## config.mk

```make
export PLATFORM = ihp-sg13g2
export DESIGN_NAME = sound_event_scheduler
export DESIGN_NICKNAME = d
export VERILOG_FILES = /design/src/rtl/sound_event_scheduler_pkg.sv /design/src/rtl/sound_event_fifo.sv /design/src/rtl/sound_event_scheduler.sv
export SDC_FILE = /design/constraint.sdc
export NUM_CORES = 1
export LEC_CHECK = 0
export BUFFER_PORTS_ARGS = -buffer_cell sg13g2_buf_2
export CORE_ASPECT_RATIO = 1.5
export CORE_UTILIZATION = 45
export CTS_BUF_LIST = sg13g2_buf_8
export CTS_CLUSTER_DIAMETER = 50
export DETAILED_ROUTE_END_ITERATION = 10
export PLACE_DENSITY = 0.74
export SETUP_SLACK_MARGIN = 0.05
export SYNTH_ARGS = -nofsm -noshare
export SYNTH_HDL_FRONTEND = slang
export SYNTH_HIERARCHICAL = 1
export SYNTH_SLANG_ARGS = --single-unit
```

## constraint.sdc

```tcl
create_clock -name clk -period 2.06 [get_ports clk]
set_input_delay 0.618 -clock clk [delete_from_list [all_inputs] [get_ports clk]]
set_output_delay 0.618 -clock clk [all_outputs]
set_load 0.05 [all_outputs]
```

## src/rtl/sound_event_scheduler_pkg.sv

```systemverilog
// Shared types and helpers for the sound event scheduler: FSM states,
// player ids, FIFO push record and the hit-to-tone reduction.
package sound_sched_pkg;
  typedef enum logic [1:0] {IDLE, ISSUE, PLAY, GAP} state_t;

  localparam logic P1 = 1'b0;
  localparam logic P2 = 1'b1;
  localparam logic [7:0] DROP_MAX = 8'd255;

  typedef struct packed {
    logic       vld;
    logic [7:0] code;
  } push_t;

  // Highest set lane wins; P1 drives the low nibble, P2 the high nibble.
  function automatic logic [7:0] hit_to_code(input logic player, input logic [3:0] nibble);
    logic [3:0] top;
    top = '0;
    for (int i = 0; i < 4; i++) begin
      if (nibble[i]) begin
        top    = '0;
        top[i] = 1'b1;
      end
    end
    return player ? {top, 4'b0000} : {4'b0000, top};
  endfunction
endpackage

```

## src/rtl/sound_event_fifo.sv

```systemverilog
// Tone-code FIFO with two ordered push ports (a lands before b) and one pop.
module sound_event_fifo
  import sound_sched_pkg::*;
#(
  parameter int QDEPTH = 4
) (
  input  logic                      clk,
  input  logic                      rst,
  input  logic                      clear,
  input  push_t                     push_a,
  input  push_t                     push_b,
  input  logic                      pop,
  output logic [7:0]                head,
  output logic [$clog2(QDEPTH):0]   count,
  output logic                      full,
  output logic                      empty
);
  localparam int AW = $clog2(QDEPTH);
  localparam int CW = AW + 1;

  logic [7:0]    mem [QDEPTH];
  logic [AW-1:0] rd_ptr, wr_ptr, wr_b;

  assign wr_b  = push_a.vld ? wr_ptr + AW'(1) : wr_ptr;
  assign head  = mem[rd_ptr];
  assign full  = (count == CW'(QDEPTH));
  assign empty = (count == '0);

  always_ff @(posedge clk) begin
    if (push_a.vld) mem[wr_ptr] <= push_a.code;
    if (push_b.vld) mem[wr_b]   <= push_b.code;
  end

  // Pointers wrap naturally since QDEPTH is a power of two.
  always_ff @(posedge clk) begin
    if (rst || clear) begin
      rd_ptr <= '0;
      wr_ptr <= '0;
      count  <= '0;
    end else begin
      wr_ptr <= wr_ptr + AW'(push_a.vld) + AW'(push_b.vld);
      rd_ptr <= rd_ptr + AW'(pop);
      count  <= count + CW'(push_a.vld) + CW'(push_b.vld) - CW'(pop);
    end
  end
endmodule

```

## src/rtl/sound_event_scheduler.sv

```systemverilog
// Turns player hit edges into queued one-hot tone pulses for the buzzer
// driver, arbitrating ties round-robin and spacing tones by tone+gap time.
module sound_event_scheduler
  import sound_sched_pkg::*;
#(
  parameter int TONE_CYCLES = 25_000_000,
  parameter int GAP_CYCLES  = 2_500_000,
  parameter int QDEPTH      = 4,
  parameter int CNT_W       = 27
) (
  input  logic       clk,
  input  logic       rst,
  input  logic       enable,
  input  logic [3:0] p1_hit,
  input  logic [3:0] p2_hit,
  output logic [7:0] sound,
  output logic       busy,
  output logic       q_full,
  output logic [7:0] drop_cnt
);
  localparam int CW = $clog2(QDEPTH) + 1;
  localparam logic [CNT_W-1:0] TONE_LD = CNT_W'(TONE_CYCLES - 1);
  localparam logic [CNT_W-1:0] GAP_LD  = (GAP_CYCLES > 0) ? CNT_W'(GAP_CYCLES - 1) : '0;

  logic [1:0][3:0] hit, prev_hit;
  logic [1:0]      req;
  logic [1:0][7:0] code;
  logic            rr_last, winner, pop, empty, full;
  logic [CW-1:0]   count, free;
  logic [7:0]      head;
  logic [1:0]      n_drop;
  logic [8:0]      drop_sum;
  push_t           push_a, push_b;
  state_t          state, state_nxt;
  logic [CNT_W-1:0] cnt, cnt_nxt;

  assign hit = {p2_hit, p1_hit};

  for (genvar p = 0; p < 2; p++) begin : g_player
    localparam logic PID = 1'(p);
    assign req[p]  = enable && (hit[p] != 4'b0) && (prev_hit[p] == 4'b0);
    assign code[p] = hit_to_code(PID, hit[p]);
  end

  always_ff @(posedge clk) begin
    if (rst) prev_hit <= '0;
    else     prev_hit <= hit;
  end

  // A same-cycle pop frees its slot before pushes are judged.
  assign free   = CW'(QDEPTH) - count + CW'(pop);
  assign winner = ~rr_last;

  always_comb begin
    push_a = '0;
    push_b = '0;
    n_drop = 2'd0;
    if (req[0] && req[1]) begin
      push_a = '{vld: free >= CW'(1), code: code[winner]};
      push_b = '{vld: free >= CW'(2), code: code[~winner]};
      n_drop = 2'(!push_a.vld) + 2'(!push_b.vld);
    end else if (req[0] || req[1]) begin
      push_a = '{vld: free != '0, code: req[0] ? code[0] : code[1]};
      n_drop = 2'(!push_a.vld);
    end
  end

  assign drop_sum = {1'b0, drop_cnt} + 9'(n_drop);

  always_ff @(posedge clk) begin
    if (rst) begin
      rr_last  <= P2;
      drop_cnt <= '0;
    end else begin
      if (req[0] && req[1]) rr_last <= winner;
      if (n_drop != 2'd0)
        drop_cnt <= (drop_sum > 9'(DROP_MAX)) ? DROP_MAX : drop_sum[7:0];
    end
  end

  sound_event_fifo #(.QDEPTH(QDEPTH)) u_fifo (
    .clk   (clk),
    .rst   (rst),
    .clear (!enable),
    .push_a(push_a),
    .push_b(push_b),
    .pop   (pop),
    .head  (head),
    .count (count),
    .full  (full),
    .empty (empty)
  );

  always_comb begin
    state_nxt = state;
    cnt_nxt   = cnt;
    pop       = 1'b0;
    unique case (state)
      IDLE:  if (!empty) state_nxt = ISSUE;
      ISSUE: begin
        pop       = 1'b1;
        cnt_nxt   = TONE_LD;
        state_nxt = PLAY;
      end
      PLAY: begin
        if (cnt != '0) cnt_nxt = cnt - CNT_W'(1);
        else if (GAP_CYCLES == 0) state_nxt = IDLE;
        else begin
          cnt_nxt   = GAP_LD;
          state_nxt = GAP;
        end
      end
      GAP: begin
        if (cnt != '0) cnt_nxt = cnt - CNT_W'(1);
        else           state_nxt = IDLE;
      end
      default: state_nxt = IDLE;
    endcase
    if (!enable) begin
      state_nxt = IDLE;
      cnt_nxt   = '0;
      pop       = 1'b0;
    end
  end

  // sound is loaded on entry to ISSUE so the pulse lines up with that state.
  always_ff @(posedge clk) begin
    if (rst) begin
      state <= IDLE;
      cnt   <= '0;
      sound <= '0;
    end else begin
      state <= state_nxt;
      cnt   <= cnt_nxt;
      sound <= (state_nxt == ISSUE) ? head : 8'h00;
    end
  end

  assign busy   = (state != IDLE) || !empty;
  assign q_full = full;
endmodule

```

* Yosys cells after proc, flatten, opt, wreduce, memory -nomap -nowiden
Memories as Yosys holds them, arrays and structs flattened. A register that Yosys moved wholly into a read port is not among the register bits.
Cells that the tools add are included.
Widths: inputs -> output; s select.
** Word-level totals
- Register bits :: 53
- RAM bits :: 32
- Output and inout port bits :: 18
- Memories :: 1
** Memory list
- u_fifo.mem :: words 4, width 8, rd ports 1, clocked after Yosys merged registers in 1, wr ports 2, line sound_event_fifo.sv:21 : logic [7:0] mem [QDEPTH];
** Operators by class
- Add/subtract/negate cells :: 12
- $lt $le $gt $ge :: 5
- Equal/unequal tests :: 6
- Muxes and demuxes :: 34
- Bitwise gates (word level) :: 3
- Reductions and logical operators :: 27
** Operators by type and width (number)
- $pmux 27 s3 :: 1
- $mux 27 :: 2
- $mux 8 :: 6
- $mux 9 :: 3
- $reduce_bool 27->1 :: 1
- $sub 27x1->27 const B :: 1
- $mux 4 :: 6
- $mux 2 :: 6
- $add 3x1->3 :: 3
- $add 8x2->9 :: 1
- $gt 9x8->1 const B :: 1
- $mux 1 :: 9
- $logic_not 4->1 :: 2
- $pmux 2 s4 :: 1
- $reduce_bool 4->1 :: 2
- $add 2x1->2 :: 3
- $reduce_bool 3->1 :: 2
- $logic_and 1x1->1 :: 5
- $logic_not 1->1 :: 5
- $eq 2x1->1 const B :: 2
- $eq 2x2->1 const B :: 2
- $lt 1x2->1 const B :: 2
- $reduce_bool 2->1 :: 2
- $reduce_or 2->1 :: 2
- other kinds (13) :: 17

* Depth between registers and ports, before layout
Gate-level depths: netlist of the first run.
- Word-level depth :: 11
- Depth in mapped cells :: 12
- Gate-level depth less buffers :: 8

* Hierarchy
The synthesis of the first run kept the hierarchy.
** By module, submodules not included
- sound_event_scheduler :: times used 1, cells an instance 371, area each 5635.5 um^2, seq. area each 2645.4 um^2
- sound_event_fifo :: times used 1, cells an instance 249, area each 4328.9 um^2, seq. area each 1910.6 um^2

* Worst setup path after synthesis of the first run
Ideal clock, no wire load.
- Path kind :: input -> register
- Start point :: in enable
- End point :: mem u_fifo.mem[1][1]
- Library setup time :: 0.128 ns
- Data arrival time :: 1.836 ns
- Path slack :: 0.095 ns
- Stages :: 10
- Buffers on the path :: 2
- Path through :: nand3b_1 -> xnor2_1 -> nor2_1 -> a21oi_1 -> buf_16 -> xnor2_1 -> nand2b_2 -> buf_8 -> o21ai_1 -> o21ai_1
** RTL lines
- from (decl) :: line sound_event_scheduler.sv:13 : input logic enable,
- to (decl) :: line sound_event_fifo.sv:21

==> results.py, run 1 <==
metrics = {
    "global_route": {
        "grt_pass1_vias": 4627,
        "antenna_found_initial": 0,
        "grt_max_degree": 17,
        "grt-ovfl-total": 0,
        "grtUsageTotal": 0.0769,
        "grt_pass1_wl_mm": 30.3,
    },
    "routing": {
        "wire_per_inst_um": 24.2,
        "postRouteAntennaNets": 0,
        "vias": 4907,
        "drc": 0,
        "drt-initial-drc-count": 370,
        "vias_per_cell": 6.23,
        "finalWirelength_mm": 19.0,
        "first_pass_iters": 5,
    },
    "yosys": {
        "synth-main-ff-cell": "dfrbpq_1",
        "yosys-top-cells-area": "dfrbpq_1, o21ai_1, nor2_1, nand2_1, mux4_1",
        "synth_common_cells": "dfrbpq_1, o21ai_1, nor2_1",
        "synth_cell_type_count": 41,
        "yosysMostFrequentCell": "dfrbpq_1",
        "ys_seq_area_frac": 0.457,
        "ys.warnings.count": 4,
        "synth_top_area_cell": "dfrbpq_1",
        "synthCells": 620,
        "yosysTopAreaCellShare": 0.457,
        "syn-cell-area_mm2": 0.00996,
        "synth.avg_cell_area_um2": 16.1,
        "ys_ff_latch": 93,
    },
    "sta": {
        "hold_violations": 0,
        "fin_skew_ps": 8.22,
        "slew_violations": 0,
        "worst_slew_pin_slew_ps": 423,
        "finalCritPeriodShare": 0.918,
        "hold_slack_ps": 284,
        "max_freq_mhz": 529,
        "slew_headroom": 0.831,
        "drv_fanout": 1,
        "worst_slack_ps": 168,
        "rsz0062_at_grt": "false",
        "period_needed_ps": 1890,
        "setup_viol": 0,
    },
    "setup_path": {
        "critPathMaxFanout": 5,
        "cp_slowest_stage_delay_ps": 200,
        "path_cells": "buf_2 > or4_1 > nand3_1 > buf_1 > nor2_1 > nand2b_1 > nor4_1 > buf_1 > and3_1 > or3_1",
        "cp-start-kind": "input port",
        "required_ps": 2170,
        "path_delay_family": "simple AND/OR/NAND/NOR gates",
        "worstSetupEndpointType": "flip-flop",
        "cpMaxStageDelayCell": "nand2b_1",
        "cp.buffers_inverters": 3,
        "crit_path_frequent_cell": "buf_1",
        "critPathKind": "in2reg",
        "worstPathArrival_ps": 2000,
    },
    "die": {
        "core-area_mm2": 0.0215,
        "pin_count": 29,
        "design.die.area_mm2": 0.0340,
        "fp.dieW_um": 157,
        "rows": 47,
        "start_util": 0.464,
        "die_h_um": 217,
        "tap_cells": 0,
    },
    "clock_network": {
        "cts-root-buf": "buf_8",
        "cts_tree": "built",
        "numCtsBuffers": 17,
        "cts.path.max_buffers": 2,
        "clkTransAtPathRegs_ps": 30,
        "h-tree-depth": 4,
        "hold_buffers": 0,
        "cts.sink_count": 93,
        "insertion_delay_ps": 230,
    },
    "run": {
        "cap_violations": 0,
    },
    "layout": {
        "drive_gt1_frac": 0.0888,
        "fin_util": 0.525,
        "design_area_mm2": 0.0113,
        "stdcell_count": 788,
        "fin_nets": 798,
        "area_delta_synth_final_pct": 13.1,
        "diodes": 0,
    },
    "hold_path": {
        "min_path_type": "reg2reg",
    },
    "pwr": {
        "peakVddDrop_mv": 7.20,
        "power_density_mw_per_mm2": 347,
        "leakagePower_nw": 680,
    },
    "place": {
        "post-place-ws_ps": -69.4,
        "dpl_cell_area_mm2": 0.0108,
        "dpl.hpwl_mm": 14.8,
        "dp.cells": 763,
        "place_congestion": 0.518,
        "io_buffers": 28,
    },
    "outcome": {
        "status": "complete, but fails checks",
        "failed_checks": "max-fanout violations",
    },
}
cell usage in the layout, fill, tap and decap left out, types with 4 or more instances in the layout:
cell,count
a22oi_1,9
mux2_1,5
xnor2_1,7
nand2_1,45
nor4_1,8
a221oi_1,15
a21o_1,13
nand4_1,6
nor2_1,64
o21ai_1,84
or3_1,11
buf_1,54
and3_1,16
tiehi,93
dfrbpq_1,93
buf_8,19
a21oi_2,4
nand3b_1,4
and2_1,30
nor3_1,28
nand2b_1,6
a21oi_1,31
mux4_1,8
nand3_1,18
inv_1,41
buf_2,33
nor2b_1,12
or2_1,8
worst paths after layout:
path              slack (ps)          endpoint  depth (start not counted)        start
hold reg to reg          280           cnt[26]                          2      cnt[26]
setup / recovery         170  u_fifo/mem[2][1]                         10    p2_hit[2]
setup reg to reg         250  u_fifo/mem[2][1]                          9  prev_hit[7]
hold / removal           280           cnt[26]                          2      cnt[26]
stage by stage:
step | TNS, ps | total power [mW]
floorplan | 0 | 2.81
global placement | 0 | 2.85
detailed placement | -559 | 2.87
CTS | 0 | 3.93
global route | 0 | 4.04
finish | 0 | 3.91
where the power goes:
group          switching, mW  internal, mW
Sequential            0.0320          2.52
Combinational          0.193         0.109
Clock                  0.451         0.605
cell type report:
type,instances,area [um2]
Sequential cell,93,4560
Tie cell,93,675
Timing Repair Buffer,89,738
Clock buffer,17,401
Fill cell,1262,10200
Inverter,39,214
Multi-Input combinational cell,454,4670
Clock inverter,3,16.3
flip-flops by register name, indices dropped and copies added (netlist names):
name and cells:
prev_hit 8, state 2, drop_cnt 8, sound 8, u_fifo/wr_ptr 2, rr_last 1
cnt 27, u_fifo/rd_ptr 2, u_fifo/mem 32, u_fifo/count 3
metal layers:
layer,wire [um],track usage
Metal2,11100,0.218
Metal3,6640,0.0949
Metal4,1310,0.00763
Metal5,16,0
cells by family (layout without fill, tap and decap cells):
kind of cell / after synthesis / after routing / synth area share
xor+xnor: 10 / 10 / 0.0146
simple gates: 275 / 275 / 0.255
compound gates: 156 / 156 / 0.159
mux: 13 / 13 / 0.0397
other cells: 2 / 93 / 0.00146
buf+inv: 71 / 148 / 0.0736
flops: 93 / 93 / 0.457
what timing repair did:
item	in CTS	in global routing
endpoints found under the setup margin	0	6
setup buffers	0	5
resized for setup	0	1
worst register-to-register path, stage by stage (launching register included):
cell	delay, ps
dfrbpq_1	170
nor4_1	230
nand3_1	230
buf_1	150
nor2_1	140
nand2b_1	200
nor4_1	190
buf_1	170
and3_1	140
or3_1	80
No activity file was read; power rests on OpenSTA's default activity.
==> run 2: changes to the inputs <==
==> constraint.sdc (replaced) <==
create_clock -name clk -period 2.06 [get_ports clk]
set_input_delay 0.103 -clock clk [delete_from_list [all_inputs] [get_ports clk]]
set_output_delay 0.103 -clock clk [all_outputs]
set_load 0.05 [all_outputs]
==> run 2 against run 1 <==
Net effect: the flow still finishes with violations (max-fanout violations); largest power group unchanged; clock power hardly changed; first-iteration DRC count is 2.7% higher; global-route usage is 0.052 points lower; via count is 0.22% lower; maximum frequency is 0.26% lower; largest cell class unchanged.
==> results.py, run 2 (same netlist as run 1, synthesis figures left out) <==
metrics = {
    "place": {
        "io_buffers": 28,
        "dp.cells": 745,
        "place_congestion": 0.502,
        "dpl.hpwl_mm": 14.3,
    },
    "setup_path": {
        "required_ps": 2170,
        "ff2ff_path_depth": 9,
        "cp-start-kind": "flip-flop",
        "reg2reg_to": "u_fifo/mem[2][3]",
        "rr_startpoint": "state[0]",
        "critPathMaxFanout": 8,
        "critPathKind": "reg2reg",
        "r2r_setup_slack_ps": 160,
        "worstSetupEndpointType": "flip-flop",
        "worstPathArrival_ps": 2000,
    },
    "die": {
        "pin_count": 29,
        "rows": 47,
        "die_h_um": 217,
        "design.die.area_mm2": 0.0340,
        "core-area_mm2": 0.0215,
        "fp.dieW_um": 157,
        "start_util": 0.464,
        "tap_cells": 0,
    },
    "pwr": {
        "power_density_mw_per_mm2": 351,
        "peakVddDrop_mv": 4.65,
        "design_power_total_mw": 3.90,
        "leakagePower_nw": 687,
    },
    "sta": {
        "rsz0062_at_grt": "true",
        "finalCritPeriodShare": 0.921,
        "worst_slew_pin_slew_ps": 525,
        "drv_fanout": 1,
        "hold_violations": 0,
        "max_freq_mhz": 527,
        "fin_skew_ps": 5.52,
        "setup_viol": 0,
        "period_needed_ps": 1900,
        "slew_violations": 0,
        "finalSetupTns_ps": 0,
        "slew_headroom": 0.791,
    },
    "routing": {
        "drc": 0,
        "vias_per_cell": 6.38,
        "wire_per_inst_um": 24.5,
        "postRouteAntennaNets": 0,
        "drt-initial-drc-count": 380,
        "first_pass_iters": 4,
        "vias": 4896,
        "finalWirelength_mm": 18.8,
    },
    "layout": {
        "area_delta_synth_final_pct": 11.6,
        "largest_register_ffs": 32,
        "stdcell_count": 767,
        "drive_gt1_frac": 0.0887,
        "top_regs": "u_fifo/mem (32), cnt (27)",
        "final_cell_mix": "dfrbpq_1, tiehi, o21ai_1",
        "regMostFlops": "u_fifo/mem",
        "n_fill_cell": 1273,
        "diodes": 0,
        "fin_nets": 777,
    },
    "clock_network": {
        "clkTransAtPathRegs_ps": 30,
        "cts_tree": "built",
        "insertion_delay_ps": 230,
        "h-tree-depth": 4,
        "cts.sink_count": 93,
        "cts-root-buf": "buf_8",
        "numCtsBuffers": 17,
        "cts.path.max_buffers": 2,
        "hold_buffers": 0,
    },
    "hold_path": {
        "hp-start": "p1_hit[0]",
        "min_to": "prev_hit[0]",
        "min_path_type": "in2reg",
        "worstHoldPathCells": 2,
    },
    "global_route": {
        "grtUsagemetal3": 0.0988,
        "grt-ovfl-total": 0,
        "grtUsageTotal": 0.0764,
        "use_metal2": 0.214,
        "grt_pass1_wl_mm": 30.2,
        "grt_max_degree": 17,
        "busiest_layer": "Metal2",
        "metal4_usage": 0.00414,
        "antenna_found_initial": 0,
        "grt_pass1_vias": 4709,
    },
    "outcome": {
        "status": "complete, but fails checks",
        "failed_checks": "max-fanout violations",
    },
    "run": {
        "cap_violations": 0,
    },
}
run 2: changes by cell type in the layout (fill, tap and decap cells not counted), sizes merged:
| cell | change |
|---|---|
| buf | -21 |
run 2: routing by layer:
layer,up-vias,routed length [um],part of all wire
Metal1,2455,-,-
Metal2,2247,10700,0.57
Metal3,191,6720,0.36
Metal4,3,1270,0.068
Metal5,-,32,0.0017
run 2: cell type report:
class,count,area (um2),share of cell area
timing repair buffer,68,581,0.0522
multi-input combinational,454,4670,0.420
inverter,39,214,0.0193
sequential,93,4560,0.410
clock buffer,17,401,0.0361
tie,93,675,0.0607
clock inverter,3,16.3,0.00147
run 2: power breakdown:
part           internal (mW)  switching, mW
Clock                  0.605          0.449
Combinational          0.103          0.192
Sequential              2.52         0.0286
Total                   3.23          0.669
run 2: worst max-delay path by stage:
stage | startpoint | to | cells after the start
after global routing | prev_hit[6] | u_fifo/mem[2][0] | 8
after detailed placement | prev_hit[6] | u_fifo/mem[3][6] | 9
after CTS | prev_hit[6] | u_fifo/mem[3][6] | 9
after floorplan | prev_hit[6] | u_fifo/mem[2][0] | 10
final | state[0] | u_fifo/mem[2][3] | 9
after global placement | prev_hit[6] | u_fifo/mem[0][6] | 9
run 2: stage by stage:
stage	util	hold WS (ps)	setup WS (ps)	cell area, um2
2_1_floorplan	-	193	402	10600
5_1_grt	0.517	17.2	21.3	11100
3_3_place_gp	0.495	270	292	10600
6_report	0.517	41.6	163	11100
4_1_cts	0.515	23.8	175	11100
3_5_place_dp	0.495	276	184	10600
run 2: critical path: stages (launching register included):
cell      delay, ps
dfrbpq_1        270
nand3b_1        170
xnor2_1         170
nor2_1          180
a21oi_2         130
or2_1           140
o21ai_1         290
buf_1           190
a221oi_1         90
or3_1           150
run 2: what timing repair did:
action                                  in CTS  in global routing
setup buffers                                0                  2
endpoints found under the setup margin       0                 30
hold endpoints to repair                     0                  0
gates resized for setup                      0                  2
